==> src/rtl/fast_pkg.sv <==
`default_nettype none
// +----------------------------------------------------------------------+
// | Package   : fast_pkg                                                 |
// | Purpose   : Shared FAST types and constants: sequencer state         |
// |             encoding, circle radius/size and the radius-3 Bresenham  |
// |             ring offsets.                                            |
// | Revision  : 1.0 - initial release                                    |
// +----------------------------------------------------------------------+
package fast_pkg;

  typedef enum logic [1:0] {
    FAST_IDLE  = 2'd0,
    FAST_ISSUE = 2'd1,
    FAST_DRAIN = 2'd2,
    FAST_DONE  = 2'd3
  } fast_state_e;

  localparam int FAST_RADIUS = 3;
  localparam int FAST_NRING  = 16;

  // Ring walks clockwise starting straight above the centre.
  localparam logic signed [2:0] FAST_DX [FAST_NRING] = '{
     3'sd0,  3'sd1,  3'sd2,  3'sd3,  3'sd3,  3'sd3,  3'sd2,  3'sd1,
     3'sd0, -3'sd1, -3'sd2, -3'sd3, -3'sd3, -3'sd3, -3'sd2, -3'sd1
  };

  localparam logic signed [2:0] FAST_DY [FAST_NRING] = '{
    -3'sd3, -3'sd3, -3'sd2, -3'sd1,  3'sd0,  3'sd1,  3'sd2,  3'sd3,
     3'sd3,  3'sd3,  3'sd2,  3'sd1,  3'sd0, -3'sd1, -3'sd2, -3'sd3
  };

endpackage : fast_pkg
`default_nettype wire

==> src/rtl/fast_circle_offset.sv <==
`default_nettype none
// +----------------------------------------------------------------------+
// | Module    : fast_circle_offset                                       |
// | Purpose   : Combinational lookup of the signed (dx,dy) offset of     |
// |             ring pixel 0..15 relative to the circle centre.          |
// | Revision  : 1.0 - initial release                                    |
// +----------------------------------------------------------------------+
module fast_circle_offset
  import fast_pkg::*;
(
  input  logic        [3:0] i_idx,
  output logic signed [2:0] o_dx,
  output logic signed [2:0] o_dy
);

  assign o_dx = FAST_DX[i_idx];
  assign o_dy = FAST_DY[i_idx];

endmodule : fast_circle_offset
`default_nettype wire

==> src/rtl/fast_circle_fetch.sv <==
`default_nettype none
// +----------------------------------------------------------------------+
// | Module    : fast_circle_fetch                                        |
// | Purpose   : Reads the centre pixel and the 16 radius-3 ring pixels   |
// |             of a candidate corner from the image SRAM and presents   |
// |             them as one packed result. Edge centres are rejected     |
// |             without touching the SRAM.                               |
// | Revision  : 1.0 - initial release                                    |
// +----------------------------------------------------------------------+
module fast_circle_fetch
  import fast_pkg::*;
#(
  parameter  int PIXEL_DEPTH = 8,
  parameter  int X_MAX       = 200,
  parameter  int Y_MAX       = 200,
  localparam int XW          = $clog2(X_MAX),
  localparam int YW          = $clog2(Y_MAX)
) (
  input  logic                              clk,
  input  logic                              n_rst,
  input  logic                              req_valid,
  output logic                              req_ready,
  input  logic [XW-1:0]                     req_x,
  input  logic [YW-1:0]                     req_y,
  output logic [XW-1:0]                     sram_x,
  output logic [YW-1:0]                     sram_y,
  output logic                              sram_ren,
  input  logic [PIXEL_DEPTH-1:0]            sram_rdat,
  output logic                              out_valid,
  input  logic                              out_ready,
  output logic                              out_border,
  output logic [XW-1:0]                     out_x,
  output logic [YW-1:0]                     out_y,
  output logic [PIXEL_DEPTH-1:0]            out_center,
  output logic [FAST_NRING*PIXEL_DEPTH-1:0] out_ring
);

  localparam logic [1:0] S_IDLE  = FAST_IDLE;
  localparam logic [1:0] S_ISSUE = FAST_ISSUE;
  localparam logic [1:0] S_DRAIN = FAST_DRAIN;
  localparam logic [1:0] S_DONE  = FAST_DONE;

  // Item 0 is the centre, items 1..16 are the ring pixels.
  localparam logic [4:0] c_last_item = 5'(FAST_NRING);

  localparam logic [XW-1:0] c_x_lo = XW'(FAST_RADIUS);
  localparam logic [XW-1:0] c_x_hi = XW'(X_MAX - 1 - FAST_RADIUS);
  localparam logic [YW-1:0] c_y_lo = YW'(FAST_RADIUS);
  localparam logic [YW-1:0] c_y_hi = YW'(Y_MAX - 1 - FAST_RADIUS);

  logic [1:0]                       r_state;
  logic [4:0]                       r_k;
  logic [4:0]                       r_k_iss;
  logic [4:0]                       r_k_cap;
  logic                             r_sram_ren;
  logic                             r_ren_cap;
  logic [XW-1:0]                    r_cx;
  logic [YW-1:0]                    r_cy;
  logic [XW-1:0]                    r_sram_x;
  logic [YW-1:0]                    r_sram_y;
  logic                             r_border;
  logic [PIXEL_DEPTH-1:0]           r_center;
  logic [FAST_NRING*PIXEL_DEPTH-1:0] r_ring;

  logic                             w_centre_ok;
  logic                             w_accept;
  logic [3:0]                       w_ring_idx;
  logic [3:0]                       w_cap_idx;
  logic signed [2:0]                w_off_dx;
  logic signed [2:0]                w_off_dy;
  logic signed [2:0]                w_dx;
  logic signed [2:0]                w_dy;
  logic signed [XW:0]               w_addr_x;
  logic signed [YW:0]               w_addr_y;
  logic                             w_addr_ok;

  // Centre must leave room for the full radius on every side.
  assign w_centre_ok = (req_x >= c_x_lo) && (req_x <= c_x_hi) &&
                       (req_y >= c_y_lo) && (req_y <= c_y_hi);
  assign w_accept    = (r_state == S_IDLE) && req_valid;

  assign w_ring_idx  = 4'(r_k - 5'd1);
  assign w_cap_idx   = 4'(r_k_cap - 5'd1);

  fast_circle_offset u_offset (
    .i_idx (w_ring_idx),
    .o_dx  (w_off_dx),
    .o_dy  (w_off_dy)
  );

  assign w_dx = (r_k == 5'd0) ? 3'sd0 : w_off_dx;
  assign w_dy = (r_k == 5'd0) ? 3'sd0 : w_off_dy;

  // One spare sign bit so a bad offset could never alias onto a real pixel.
  assign w_addr_x  = $signed({1'b0, r_cx}) + $signed({{(XW-2){w_dx[2]}}, w_dx});
  assign w_addr_y  = $signed({1'b0, r_cy}) + $signed({{(YW-2){w_dy[2]}}, w_dy});
  assign w_addr_ok = !w_addr_x[XW] && !w_addr_y[YW];

  // Sequencer: accept, issue 17 back-to-back reads, wait for the last beat, hold result.
  always_ff @(posedge clk or negedge n_rst) begin
    if (!n_rst) begin
      r_state    <= S_IDLE;
      r_k        <= '0;
      r_k_iss    <= '0;
      r_k_cap    <= '0;
      r_sram_ren <= 1'b0;
      r_ren_cap  <= 1'b0;
      r_cx       <= '0;
      r_cy       <= '0;
      r_sram_x   <= '0;
      r_sram_y   <= '0;
      r_border   <= 1'b0;
    end else begin
      r_ren_cap  <= r_sram_ren;
      r_k_cap    <= r_k_iss;
      r_sram_ren <= 1'b0;
      case (r_state)
        S_IDLE: begin
          if (req_valid) begin
            r_cx     <= req_x;
            r_cy     <= req_y;
            r_border <= !w_centre_ok;
            r_k      <= '0;
            r_state  <= S_ISSUE;
          end
        end
        S_ISSUE: begin
          if (r_border) begin
            r_state <= S_DONE;
          end else begin
            r_sram_ren <= w_addr_ok;
            r_sram_x   <= w_addr_x[XW-1:0];
            r_sram_y   <= w_addr_y[YW-1:0];
            r_k_iss    <= r_k;
            if (r_k == c_last_item) begin
              r_k     <= '0;
              r_state <= S_DRAIN;
            end else begin
              r_k <= r_k + 5'd1;
            end
          end
        end
        S_DRAIN: begin
          if (r_ren_cap && (r_k_cap == c_last_item)) begin
            r_state <= S_DONE;
          end
        end
        S_DONE: begin
          if (out_ready) begin
            r_state <= S_IDLE;
          end
        end
        default: r_state <= S_IDLE;
      endcase
    end
  end

  // Result capture: cleared on accept, then filled as each read beat returns.
  always_ff @(posedge clk or negedge n_rst) begin
    if (!n_rst) begin
      r_center <= '0;
      r_ring   <= '0;
    end else if (w_accept) begin
      r_center <= '0;
      r_ring   <= '0;
    end else if (r_ren_cap) begin
      if (r_k_cap == 5'd0) begin
        r_center <= sram_rdat;
      end else begin
        r_ring[w_cap_idx*PIXEL_DEPTH +: PIXEL_DEPTH] <= sram_rdat;
      end
    end
  end

  // req_ready is gated by reset so nothing is offered while the block is held.
  assign req_ready  = (r_state == S_IDLE) && n_rst;
  assign out_valid  = (r_state == S_DONE);
  assign out_border = r_border;
  assign out_x      = r_cx;
  assign out_y      = r_cy;
  assign out_center = r_center;
  assign out_ring   = r_ring;
  assign sram_ren   = r_sram_ren;
  assign sram_x     = r_sram_x;
  assign sram_y     = r_sram_y;

endmodule : fast_circle_fetch
`default_nettype wire

==> config.mk <==
export PLATFORM = asap7
export DESIGN_NAME = fast_circle_fetch
export DESIGN_NICKNAME = d
export VERILOG_FILES = /design/src/rtl/fast_pkg.sv /design/src/rtl/fast_circle_offset.sv /design/src/rtl/fast_circle_fetch.sv
export SDC_FILE = /design/constraint.sdc
export NUM_CORES = 1
export LEC_CHECK = 0
export BUFFER_PORTS_ARGS = -buffer_cell BUFx2_ASAP7_75t_R
export CAP_MARGIN = 20
export CORE_MARGIN = 0.75
export CORE_UTILIZATION = 45
export CORNER = TC
export CTS_BUF_LIST = BUFx4_ASAP7_75t_R
export DETAILED_ROUTE_END_ITERATION = 8
export GPL_TIMING_DRIVEN = 0
export PLACE_DENSITY = 0.71
export SYNTH_ARGS = -nofsm -noshare
export SYNTH_HDL_FRONTEND = slang
export SYNTH_HIERARCHICAL = 1
export SYNTH_MINIMUM_KEEP_SIZE = 0
export SYNTH_SLANG_ARGS = --single-unit
==> constraint.sdc <==
# times in ps, capacitances in fF
create_clock -name clk -period 590 [get_ports clk]
set_input_delay 29.5 -clock clk [delete_from_list [all_inputs] [get_ports clk]]
set_output_delay 29.5 -clock clk [all_outputs]
set_load 10 [all_outputs]
# After elaboration in Yosys (flattened, before gate mapping)
# Memories as Yosys holds them, arrays and structs flattened.
# Index checks and enable logic that the tools add are counted.
[word_totals]
regBits = 188
in_bits = 28
n_memories = 2
out_inout_bits = 172
romBits = 96
[memory_table]
columns = ["name", "depth", "word_bits", "rd", "rd_clocked_by_memory_dff", "write_ports", "line_no", "rtl"]
rows = [
  ["(name not given)", 16, 3, 1, 0, 0, "fast_circle_offset.sv:16", "assign o_dx = FAST_DX[i_idx];"],
  ["(name not given)", 16, 3, 1, 0, 0, "fast_circle_offset.sv:17", "assign o_dy = FAST_DY[i_idx];"],
]
[classes]
muxes = 25
addsub = 6
n_eq_ne = 11
n_reduce_logical = 22
n_lt_le_gt_ge = 5
shifts = 2
n_bitwise = 2
[ops]
columns = ["op", "count"]
rows = [
  ["128-bit 2-to-1 mux", 3],
  ["128-bit bitwise mux", 1],
  ["8-bit by 34-bit variable shift with 128-bit output (first input constant)", 1],
  ["8-bit by 34-bit indexed part select with 128-bit output", 1],
  ["7-bit negator with 34-bit output", 1],
  ["8-bit 2-to-1 mux", 3],
  ["9-bit by 3-bit adder with 9-bit output", 2],
  ["3-bit 2-to-1 mux", 6],
  ["8-bit by 2-bit greater-or-equal comparator with 1-bit output (second input constant)", 2],
  ["8-bit less-or-equal comparator (second input constant)", 2],
  ["5-bit 2-to-1 mux", 3],
  ["5-bit == test (second input constant)", 2],
  ["5-bit zero test", 2],
  ["2-bit 2-to-1 mux", 5],
  ["5-bit case mux with 2 select lines", 1],
  ["2-bit != test (second input constant)", 4],
  ["2-bit case mux with 4 select lines", 1],
  ["2-bit AND reduction", 4],
  ["4-bit by 1-bit subtractor with 4-bit output (second input constant)", 2],
  ["1-bit logical AND", 7],
  ["2-bit nonzero test", 3],
  ["5-bit by 1-bit adder with 5-bit output (second input constant)", 1],
  ["5-bit greater-or-equal comparator (second input constant)", 1],
  ["4-bit inverter with 5-bit output", 1],
  ["10 further kinds", 14],
]

# Longest topological paths before layout
# Gate-level depths: netlist of run 1.
[logic_depth]
word_depth = 11
mapped_depth = 14
ltp_nobuf = 13

# Cells and area by module
# Netlist of run 1, hierarchy kept.
[modules_own_cells]
columns = ["mod", "area_per_inst_um2", "instances", "cells_per_inst"]
rows = [
  ["fast_circle_fetch", 134.719, 1, 933],
  ["fast_circle_offset", 1.852, 1, 20],
]

# Worst setup path after synthesis of run 1
# Ideal clock, no wire load.
[synth_path]
path_kind = "register -> register"
start = "reg r_k[0]"
end = "reg r_sram_x[5] (netlist: sram_x[5])"
n_path_buf = 1
slack_ps = 89.4
setup_time_ps = 18.8
period_less_slack_ps = 500.6
arrival_time_ps = 481.8
stages_incl_launch_ff = 15
path_cell_list = "DFFASRHQNx1 BUFx6f AND3x1 XNOR2x2 XNOR2x1 AND2x2 OR4x1 NAND2x1 FAx1 FAx1 NOR2x1 OA211x2 AO21x1 XNOR2x2 OA21x2"
[synth_via]
elab_chain_len = 7
word_cells_on_any_way = 8
classes_between = "add/sub (2); mux (3); bitwise (1); reduce/logical (1); memory (1)"
[synth_rtl]
columns = ["element", "line_no", "rtl"]
rows = [
  ["from (decl)", "fast_circle_fetch.sv:52", "logic [4:0] r_k;"],
  ["from (signal assigned)", "fast_circle_fetch.sv:139", "r_k <= r_k + 5'd1;"],
  ["4-bit by 1-bit subtractor with 4-bit output", "fast_circle_fetch.sv:82", "assign w_ring_idx = 4'(r_k - 5'd1);"],
  ["net w_ring_idx[3]", "fast_circle_fetch.sv:67", "logic [3:0] w_ring_idx;"],
  ["4-bit inverter with 5-bit output (implied by the code)", "fast_circle_offset.sv:16", ""],
  ["memory read 16 x 3 bit", "--", ""],
  ["3-bit 2-to-1 mux (implied by the code) (2 in series)", "fast_circle_offset.sv:16", ""],
  ["net w_off_dx[1]", "fast_circle_fetch.sv:69", "logic signed [2:0] w_off_dx;"],
  ["3-bit 2-to-1 mux", "fast_circle_fetch.sv:91", "assign w_dx = (r_k == 5'd0) ? 3'sd0 : w_off_dx;"],
  ["9-bit by 3-bit adder with 9-bit output", "fast_circle_fetch.sv:95", "assign w_addr_x = $signed({1'b0, r_cx}) + $signed({{(XW-2){w_dx[2]}}, w_dx});"],
  ["to (signal assigned)", "fast_circle_fetch.sv:132", "r_sram_x <= w_addr_x[XW-1:0];"],
  ["to (decl)", "fast_circle_fetch.sv:59", "logic [XW-1:0] r_sram_x;"],
]
# The timed path passes the listed nets, and every way through them passes these cells. The select of a mux whose other input is x is not followed.
# A chain may end at the register's enable or synchronous reset.

# Worst setup path after layout of run 1
# Ends and elaborated chain as after synthesis.

==> results of run 1 <==
[worst max-delay path, cell delays in order (launching register included)]
cell and delay (ps):
DFFASRHQNx1_ASAP7_75t_R 85, BUFx6f_ASAP7_75t_R 33, AND3x1_ASAP7_75t_R 27, XNOR2x2_ASAP7_75t_R 45, XNOR2x1_ASAP7_75t_R 24, AND2x2_ASAP7_75t_R 20, OR4x1_ASAP7_75t_R 34, NAND2x1_ASAP7_75t_R 20
FAx1_ASAP7_75t_R 36, FAx1_ASAP7_75t_R 63, NOR2x1_ASAP7_75t_R 19, OA211x2_ASAP7_75t_R 38, AO21x1_ASAP7_75t_R 23, XNOR2x2_ASAP7_75t_R 28, OA21x2_ASAP7_75t_R 20
[where the power goes]
group | internal, W | total, W | switching (W) | leakage, nW
registers | 0.000430 | 0.000506 | 0.0000756 | 28.1
clock network | 0.0000663 | 0.000204 | 0.000138 | 3.54
logic | 0.000390 | 0.00108 | 0.000692 | 98.2
total | 0.000886 | 0.00179 | 0.000906 | 130
[cells in the mapped netlist (2+ instances only)]
| cell type | n |
|---|---|
| INVx2_ASAP7_75t_R | 2 |
| BUFx6f_ASAP7_75t_R | 3 |
| OR3x1_ASAP7_75t_R | 23 |
| XNOR2x1_ASAP7_75t_R | 7 |
| INVx1_ASAP7_75t_R | 197 |
| BUFx4f_ASAP7_75t_R | 2 |
| NOR2x1_ASAP7_75t_R | 9 |
| OR4x1_ASAP7_75t_R | 9 |
| BUFx3_ASAP7_75t_R | 12 |
| OR5x1_ASAP7_75t_R | 15 |
| AO32x1_ASAP7_75t_R | 4 |
| AND4x1_ASAP7_75t_R | 9 |
| NAND2x1_ASAP7_75t_R | 120 |
| BUFx2_ASAP7_75t_R | 48 |
| OA21x2_ASAP7_75t_R | 22 |
| AND3x1_ASAP7_75t_R | 36 |
| AO22x1_ASAP7_75t_R | 18 |
| AOI21x1_ASAP7_75t_R | 3 |
| OA211x2_ASAP7_75t_R | 104 |
| DFFASRHQNx1_ASAP7_75t_R | 188 |
| FAx1_ASAP7_75t_R | 4 |
| AO21x1_ASAP7_75t_R | 54 |
| AND2x2_ASAP7_75t_R | 35 |
| OR2x2_ASAP7_75t_R | 5 |
| XNOR2x2_ASAP7_75t_R | 13 |
| AND4x2_ASAP7_75t_R | 2 |
| OAI21x1_ASAP7_75t_R | 3 |
[flip-flops by register name, summed over array words and instances (netlist names)]
signal and cells:
sram_ren 1, r_k_cap 5, out_x 8, out_center 8, out_y 8, out_ring 128
sram_y 8, sram_x 8, r_ren_cap 1, out_border 1, r_state 2, r_k 5
r_k_iss 5
[repair_timing]
action / CTS / global route
hold buffers: 49 / 1
hold endpoints to repair: 204 / 1
setup buffers: 0 / 0
[routing by layer]
layer / vias up / part of all wire [%] / track usage, % / wire (microns)
M7: - / 0 / 0 / 0
M2: 5800 / 36 / 26.0 / 1170
M6: 0 / 0 / 0 / 0
M5: 0 / 2.6 / 2.21 / 85
M1: 3803 / - / - / -
M3: 795 / 49 / 22.1 / 1590
M4: 122 / 12 / 2.79 / 379
[kinds of logic (layout without fill, tap and decap cells)]
family                     count (synthesis)  count (layout)  share of synthesized area [%]
and+or+nand+nor                          265             265                           17.7
buffers and inverters                    265             547                           10.3
AOI/OAI and AO/OA                        210             210                           16.8
DFF                                      188             188                           52.2
xor gates and xnor gates                  20              20                           2.42
adders and majority gates                  4               4                          0.598
other                                      1             188                         0.0320
[path summary, 6_finish.rpt]
path	startpoint	endpoint	cells past startpoint	slack, ps
worst max-delay path	r_k[0]	sram_x[5]	14	56
worst min-delay path	n_rst	out_ring[112]	4	5
worst max register to register	r_k[0]	sram_x[5]	14	56
worst min register to register	r_k_iss[1]	r_k_cap[1]	1	44
max in group asynchronous	n_rst	out_x[3]	6	425
min in group clk	sram_rdat[3]	out_ring[43]	3	10
[final cells by class]
class | count | area [sq um] | share of cell area, %
Multi-Input combinational cell | 499 | 51.2 | 29.9
Tie cell | 188 | 8.22 | 4.80
Buffer | 65 | 5.22 | 3.05
Inverter | 200 | 8.82 | 5.15
Tap cell | 128 | 3.73 | 2.18
Timing Repair Buffer | 252 | 19.5 | 11.4
Sequential cell | 188 | 71.3 | 41.6
Clock inverter | 12 | 1.57 | 0.919
Clock buffer | 18 | 1.84 | 1.07
[stage by stage]
step                cells  util (%)  hold WS, ps  worst slack, ps
finish               1550      57.0         5.47             56.0
global placement     1467      54.2         46.7             35.5
global route         1550      57.0         1.63             42.2
CTS                  1549      57.0        0.637             57.4
detailed placement   1470      54.7         34.6             62.8
floorplan            1140         -         8.34             89.4
==> impl_metrics.csv, run 1 <==
group,metric,value,unit
run_status,status,"completed",
floorplan,floorplan.die.width,18.9,microns
drt,route.detailed.vias_per_inst,6.79,
worst_setup_path,worstSetupEndpointType,"register",
finish,most_common_cell_after_layout_fill_and_taps_aside,"BUFx2_ASAP7_75t_R",
cts,cts_tree,"built",
floorplan,number_of_placement_rows,64,
cts,cts.reportedPaths.clkPinSlew,31,ps
yosys,syn-mean-instance-area,0.143,sq um
sta,slew_of_the_pin_with_the_lowest_slew_margin,110,ps
floorplan,io_pins,200,
yosys,synthTopCellsByArea,"DFFASRHQNx1_ASAP7_75t_R, OA211x2_ASAP7_75t_R, NAND2x1_ASAP7_75t_R",
sta,timing.fmax,1.87,GHz
cts,clk_path_buf_depth,2,
global_route,grtUsageTotal,10.8,%
cts,worstSkewPairLatency,79,ps
finish,fin_area,171,sq um
cts,cts_max_level,4,
drt,num_vias,10500,
placed_design,placed_cell_area,164,sq um
drt,wl,3230,microns
finish,antennaDiodeCount,0,
global_route,globalRouteOverflowTotal,0,
floorplan,die_y,18.9,microns
worst_setup_path,cp-start-kind,"register",
drt,drt-wirelength-per-cell,2.08,microns
pwr,p_leak,130,nW
cts,clock_tree_root,"BUFx4_ASAP7_75t_R",
finish,final_net_count,1443,
floorplan,core_region_area,300,sq um
pwr,ir_drop,3.02,mV
drt,detail_route.drc_violations,0,
yosys,syn_area,137,sq um
yosys,synth.distinct_cells,33,
drt,postRouteAntennaNets,0,
drt,drt_pre_antenna_iters,4,
placed_design,placement.io_buffers,199,
sta,max-slew-margin-rel,65.7,%
drt,drtIter0Drc,338,
sta,min_period,534,ps
global_route,global_route_wire_length_before_repair,5010,microns
finish,area.growth.synth_to_final,25.5,%
cts,cts-buffers-inserted,17,
worst_setup_path,worst-endpoint-arrival,596,ps
sta,timing.final.hold_violations,0,
pwr,cellPowerDensity,10500,nW/um^2
yosys,synth_async_sr_flop_share,100,%
yosys,dominantRegCellSynth,"DFFASRHQNx1_ASAP7_75t_R",
global_route,grt_max_degree,69,
sta,report.final.slew_viol_count,0,
pwr,report.power.total,0.00179,W
hold_path,hold_class,"input pin to asynchronous set/reset pin",
worst_setup_path,critPathMaxFanout,10,
cts,cts_sinks,188,
floorplan,floorplan.initialDensity,45.5,%
job,maxCapViolations,0,
cts,cts_repair_resize_count,0,
sta,setup_viol,0,
yosys,post-synth-top-area-cell,"DFFASRHQNx1_ASAP7_75t_R",
floorplan,design.die.area,358,sq um
placed_design,gp_congestion,0.562,
yosys,post-synth-top-area-fraction,52.2,%
worst_setup_path,worst-setup-path-type,"register to register",
finish,layout_common_cells,"BUFx2_ASAP7_75t_R, INVx1_ASAP7_75t_R, DFFASRHQNx1_ASAP7_75t_R, TIEHIx1_ASAP7_75t_R, NAND2x1_ASAP7_75t_R",
sta,final_min_period_over_clock_period,90.5,%
sta,setup_tns,0,ps
worst_setup_path,worstPathRequired,652,ps
yosys,ys_warn_count,33,
finish,share_of_cells_above_drive_strength_1,37.5,%
placed_design,dpl.hpwl,2320,microns
yosys,number_of_storage_elements_in_the_synthesis_netlist,188,
sta,grt_setup_unrepaired,"no",
yosys,seq_area_frac_synth,52.2,%
finish,final.fill_count,1654,
yosys,netlist_instances,953,
sta,final_skew,6.62,ps
global_route,grt_pass1_vias,9510,
(Power assumes the default switching activity.)
==> inputs of run 2 (changes only) <==
--- a/config.mk
+++ b/config.mk
@@ -7,12 +7,14 @@
 export LEC_CHECK = 0
 export BUFFER_PORTS_ARGS = -buffer_cell BUFx2_ASAP7_75t_R
 export CAP_MARGIN = 20
+export CORE_ASPECT_RATIO = 1.25
 export CORE_MARGIN = 0.75
 export CORE_UTILIZATION = 45
 export CORNER = TC
 export CTS_BUF_LIST = BUFx4_ASAP7_75t_R
 export DETAILED_ROUTE_END_ITERATION = 8
 export GPL_TIMING_DRIVEN = 0
+export MAX_ROUTING_LAYER = M5
 export PLACE_DENSITY = 0.71
 export SYNTH_ARGS = -nofsm -noshare
 export SYNTH_HDL_FRONTEND = slang
==> run 2 against run 1 <==
Sequential cell count is the same. Maximum frequency up 0.70%. Cell count is 0.97% higher.
==> impl_metrics.csv, run 2 (synthesis results as in run 1) <==
group,metric,value,unit
worst_setup_path,cp-start-kind,"register",
finish,final.fill_count,1662,
hold_path,worst_hold_startpoint,"sram_rdat[3]",
sta,setup_viol,0,
placed_design,gp_congestion,0.603,
finish,antennaDiodeCount,0,
pwr,ir_drop,2.78,mV
cts,worstSkewPairLatency,80,ps
cts,cts_sinks,188,
global_route,grt_max_degree,71,
hold_path,hold_class,"input pin to register",
worst_setup_path,cpMaxStageDelayCell,"DFFASRHQNx1_ASAP7_75t_R",
finish,fin_area,171,sq um
worst_setup_path,path_cells,"BUFx6f > AND3x1 > XNOR2x2 > XNOR2x1 > AND2x2 > OR4x1 > NAND2x1 > FAx1 > FAx1 > NOR2x1 > OA211x2 > AO21x1 > XNOR2x2 > OA21x2",
finish,final_net_count,1443,
sta,max-slew-margin-rel,21.0,%
drt,wl,3210,microns
placed_design,dpl.hpwl,2360,microns
global_route,globalRouteOverflowTotal,0,
worst_setup_path,worst-endpoint-arrival,593,ps
worst_setup_path,crit_family,"simple AND/OR/NAND/NOR gates",
job,maxCapViolations,0,
pwr,report.power.total,0.00178,W
floorplan,design.die.area,358,sq um
global_route,grt_pass1_vias,9491,
worst_setup_path,worst-setup-path-type,"register to register",
floorplan,die_y,21.0,microns
floorplan,core_region_area,298,sq um
placed_design,placed_cell_area,164,sq um
finish,utilization,57.3,%
sta,timing.fmax,1.89,GHz
drt,postRouteAntennaNets,0,
floorplan,io_pins,200,
cts,cts-buffers-inserted,17,
sta,final_min_period_over_clock_period,89.9,%
finish,most_common_cell_after_layout_fill_and_taps_aside,"BUFx2_ASAP7_75t_R",
sta,report.final.slew_viol_count,0,
sta,final_skew,6.39,ps
run_status,status,"completed",
pwr,cellPowerDensity,10400,nW/um^2
cts,post_cts.repair.setup_buffers,0,
drt,route.detailed.vias_per_inst,6.64,
sta,worst_slack,59.7,ps
drt,num_vias,10400,
drt,drt_pre_antenna_iters,4,
floorplan,floorplan.initialDensity,45.8,%
worst_setup_path,worstPathBufferInverterCount,1,
cts,cts_max_level,4,
floorplan,floorplan.die.width,17.1,microns
drt,drt-wirelength-per-cell,2.05,microns
global_route,global_route_wire_length_before_repair,4900,microns
finish,largest_reg_flops,128,
worst_setup_path,worstSetupEndpointType,"register",
sta,grt_setup_unrepaired,"no",
drt,drtIter0Drc,212,
cts,clk_path_buf_depth,2,
sta,setup_tns,0,ps
worst_setup_path,worstPathRequired,652,ps
worst_setup_path,critPathMaxFanout,10,
sta,timing.final.hold_violations,0,
placed_design,pre_cts_slack,67.1,ps
finish,share_of_cells_above_drive_strength_1,37.5,%
cts,cts_tree,"built",
global_route,grtUsageTotal,14.2,%
worst_setup_path,critPathLaunch,"r_k[0]",
finish,area.growth.synth_to_final,25.1,%
worst_setup_path,r2r-start,"r_k[0]",
worst_setup_path,critPathMaxStageDelay,84,ps
finish,layout_common_cells,"BUFx2_ASAP7_75t_R, INVx1_ASAP7_75t_R, DFFASRHQNx1_ASAP7_75t_R, TIEHIx1_ASAP7_75t_R, NAND2x1_ASAP7_75t_R",
floorplan,number_of_placement_rows,71,
placed_design,placement.io_buffers,199,
pwr,p_leak,129,nW
sta,slew_of_the_pin_with_the_lowest_slew_margin,253,ps
cts,clock_tree_root,"BUFx4_ASAP7_75t_R",
cts,cts.reportedPaths.clkPinSlew,29,ps
sta,min_period,530,ps
drt,detail_route.drc_violations,0,
==> run 2: layout make-up <==
class / count / area (sq um) / area share [%]
Sequential cell: 188 / 71.3 / 41.7
Clock buffer: 19 / 1.94 / 1.13
Tie cell: 188 / 8.22 / 4.81
Clock inverter: 12 / 0.904 / 0.529
Tap cell: 142 / 4.14 / 2.42
Multi-Input combinational cell: 499 / 51.2 / 30.0
Timing Repair Buffer: 252 / 19.1 / 11.2
Buffer: 65 / 5.22 / 3.05
Inverter: 200 / 8.82 / 5.16
==> run 2: path summary, 6_finish.rpt <==
kind	slack [ps]	endpoint	depth (start not counted)
worst max-delay path	60	sram_x[5]	14
worst min-delay path	8	out_ring[43]	3
worst max register to register	60	sram_x[5]	14
worst min register to register	47	r_k_cap[0]	1
max in group asynchronous	468	sram_x[6]	5
min in group asynchronous	14	out_ring[57]	5
==> run 2: what timing repair did <==
item / 4_1_cts / 5_1_grt
gates resized for setup: 0 / 0
hold buffers: 50 / 1
endpoints found under the hold margin: 126 / 1
==> run 2: per-layer routing <==
layer	vias to the layer above	GRT usage, %	routed length (microns)
M1	3805	-	-
M2	5718	23.6	1090
M3	754	24.0	1700
M4	122	2.41	304
M5	0	3.22	117
M6	0	-	0
M7	-	-	0
==> run 2: report_power, final <==
part	switching [W]	internal, W	total, W
sequential	0.0000756	0.000431	0.000506
combinational	0.000693	0.000389	0.00108
clock	0.000129	0.0000655	0.000194
==> run 2: worst reg2reg max path, delay by kind of cell (launching register included) <==
kind | cells | stage delay, ps
simple gates | 5 | 122
xor+xnor | 3 | 97
fa+ha+maj | 2 | 97
flops | 1 | 84
compound gates | 3 | 82
buf+inv | 1 | 34
==> run 2: per-stage QoR <==
step                hold slack (ps)  cells
floorplan                      8.34   1140
global placement               44.5   1481
detailed placement             44.5   1483
CTS                           0.547   1564
global route                   1.35   1565
finish                         7.83   1565
==> inputs of run 3 (changes only) <==
--- a/config.mk
+++ b/config.mk
@@ -14,7 +14,6 @@
 export CTS_BUF_LIST = BUFx4_ASAP7_75t_R
 export DETAILED_ROUTE_END_ITERATION = 8
 export GPL_TIMING_DRIVEN = 0
-export MAX_ROUTING_LAYER = M5
 export PLACE_DENSITY = 0.71
 export SYNTH_ARGS = -nofsm -noshare
 export SYNTH_HDL_FRONTEND = slang
==> run 3 against run 2 <==
Worst setup slack got worse by 0.38 ps. Clock-buffer cell count is the same. Global-route usage down 3.3 points. Utilization stayed put. First-iteration DRC count shrank 33%. Critical path depth did not move. Power is essentially flat. Non-clock buffer count is the same. Wire length is 0.12% higher. Via count up 0.30%. Largest cell class unchanged. Highest routed layer unchanged.
==> impl_metrics.csv, run 3 (synthesis results as in run 1) <==
group,metric,value,unit
worst_setup_path,worstPathRequired,652,ps
drt,wl,3210,microns
global_route,grt_pass1_vias,9487,
pwr,cellPowerDensity,10400,nW/um^2
hold_path,hold_class,"input pin to register",
drt,detail_route.drc_violations,0,
floorplan,design.die.area,358,sq um
cts,cts_repair_resize_count,0,
cts,clk_path_buf_depth,2,
sta,setup_viol,0,
cts,cts_tree,"built",
global_route,gr-max-usage-layer,"M3",
finish,final.fill_count,1662,
finish,most_common_cell_after_layout_fill_and_taps_aside,"BUFx2_ASAP7_75t_R",
job,maxCapViolations,0,
global_route,globalRouteOverflowTotal,0,
floorplan,floorplan.die.width,17.1,microns
floorplan,number_of_placement_rows,71,
pwr,ir_drop,2.78,mV
floorplan,core_region_area,298,sq um
sta,hold_slack,7.94,ps
sta,grt_setup_unrepaired,"no",
drt,drt-wirelength-per-cell,2.05,microns
sta,min_period,531,ps
worst_setup_path,critPathMaxFanout,10,
cts,cts_max_level,4,
cts,cts_hold_buffers,50,
pwr,share_comb_of_total_power,60.7,%
global_route,grt_max_degree,71,
floorplan,floorplan.initialDensity,45.8,%
worst_setup_path,r2r_slack,59,ps
sta,setup_tns,0,ps
hold_path,worstHoldPathCells,3,
finish,register_area,71.3,sq um
cts,post_cts.repair.setup_buffers,0,
sta,timing.final.hold_violations,0,
pwr,cellInternalPower,0.000885,W
worst_setup_path,cp-start-kind,"register",
placed_design,dpl.hpwl,2360,microns
worst_setup_path,worstSetupEndpointType,"register",
worst_setup_path,worst-setup-path-type,"register to register",
cts,worstSkewPairLatency,80,ps
global_route,grtUsagem2,23.5,%
drt,num_vias,10400,
sta,report.final.slew_viol_count,0,
cts,cts.reportedPaths.clkPinSlew,30,ps
floorplan,io_pins,200,
placed_design,gp_congestion,0.561,
finish,utilization,57.3,%
pwr,switching_power,0.000898,W
run_status,status,"completed",
drt,postRouteAntennaNets,0,
cts,clock_tree_root,"BUFx4_ASAP7_75t_R",
pwr,power.switching_fraction,50.4,%
sta,final_skew,6.42,ps
global_route,grtUsageTotal,10.9,%
placed_design,placement.io_buffers,199,
pwr,report.power.total,0.00178,W
drt,drt_pre_antenna_iters,4,
cts,cts-buffers-inserted,17,
finish,antennaDiodeCount,0,
finish,largest_reg_flops,128,
sta,final_min_period_over_clock_period,89.9,%
finish,layout_common_cells,"BUFx2_ASAP7_75t_R, INVx1_ASAP7_75t_R, DFFASRHQNx1_ASAP7_75t_R, TIEHIx1_ASAP7_75t_R, NAND2x1_ASAP7_75t_R",
finish,area.growth.synth_to_final,25.1,%
pwr,pwr-share-seq,28.4,%
sta,max-slew-margin-rel,23.7,%
pwr,clock_power_share,10.9,%
drt,route.detailed.vias_per_inst,6.66,
global_route,global_route_wire_length_before_repair,4910,microns
cts,cts_sinks,188,
global_route,grt.m4_usage,2.63,%
finish,multi_input_area,51.2,sq um
drt,drtIter0Drc,143,
sta,timing.fmax,1.88,GHz
worst_setup_path,worst-endpoint-arrival,593,ps
worst_setup_path,r2r.worst_path.cells,14,
global_route,m3_usage,24.1,%
pwr,p_leak,129,nW
floorplan,die_y,21.0,microns
finish,share_of_cells_above_drive_strength_1,37.5,%
sta,slew_of_the_pin_with_the_lowest_slew_margin,244,ps
finish,final_net_count,1443,
## run 3: cell counts in the layout (fill, tap and decap cells not counted)
No cell type changed its count.
## run 3: worst paths after layout
kind | startpoint | end
setup reg to reg | r_k[0] | sram_x[5]
max in group asynchronous | n_rst | sram_x[6]
setup / recovery | r_k[0] | sram_x[5]
hold reg to reg | r_k_iss[0] | r_k_cap[0]
min in group asynchronous | n_rst | out_ring[57]
hold / removal | sram_rdat[2] | out_ring[42]
## run 3: layer usage
layer | up-vias | wire, microns
M7 | - | 0
M6 | 0 | 0
M5 | 0 | 110
M4 | 127 | 310
M3 | 750 | 1710
M2 | 5747 | 1080
M1 | 3806 | -
## run 3: metrics by stage
step,area [sq um],instances,worst slack (ps)
floorplan,145,1140,89.4
global placement,163,1481,43.3
detailed placement,164,1483,67.1
CTS,171,1564,59.1
global route,171,1565,43.5
finish,171,1565,59.3
## run 3: power groups by stage
stage | Combinational, W | Clock [W] | Sequential (W)
2_1_floorplan | 0.000893 | 0 | 0.000504
3_3_place_gp | 0.00107 | 0 | 0.000516
3_5_place_dp | 0.00107 | 0 | 0.000516
4_1_cts | 0.00108 | 0.000196 | 0.000506
5_1_grt | 0.00112 | 0.000206 | 0.000513
6_report | 0.00108 | 0.000194 | 0.000506
## run 3: area by class of cell
cell class                      instances  area share, %
Tie cell                              188           4.81
Clock inverter                         12          0.529
Timing Repair Buffer                  252           11.2
Multi-Input combinational cell        499           30.0
Inverter                              200           5.16
Clock buffer                           19           1.13
Sequential cell                       188           41.7
Tap cell                              142           2.42
Buffer                                 65           3.05
## run 3: critical path, cell delays in order (launching register included)
cell and delay [ps]:
DFFASRHQNx1_ASAP7_75t_R 84, BUFx6f_ASAP7_75t_R 33, AND3x1_ASAP7_75t_R 27, XNOR2x2_ASAP7_75t_R 44, XNOR2x1_ASAP7_75t_R 24, AND2x2_ASAP7_75t_R 20, OR4x1_ASAP7_75t_R 34, NAND2x1_ASAP7_75t_R 20
FAx1_ASAP7_75t_R 35, FAx1_ASAP7_75t_R 62, NOR2x1_ASAP7_75t_R 19, OA211x2_ASAP7_75t_R 38, AO21x1_ASAP7_75t_R 23, XNOR2x2_ASAP7_75t_R 28, OA21x2_ASAP7_75t_R 20
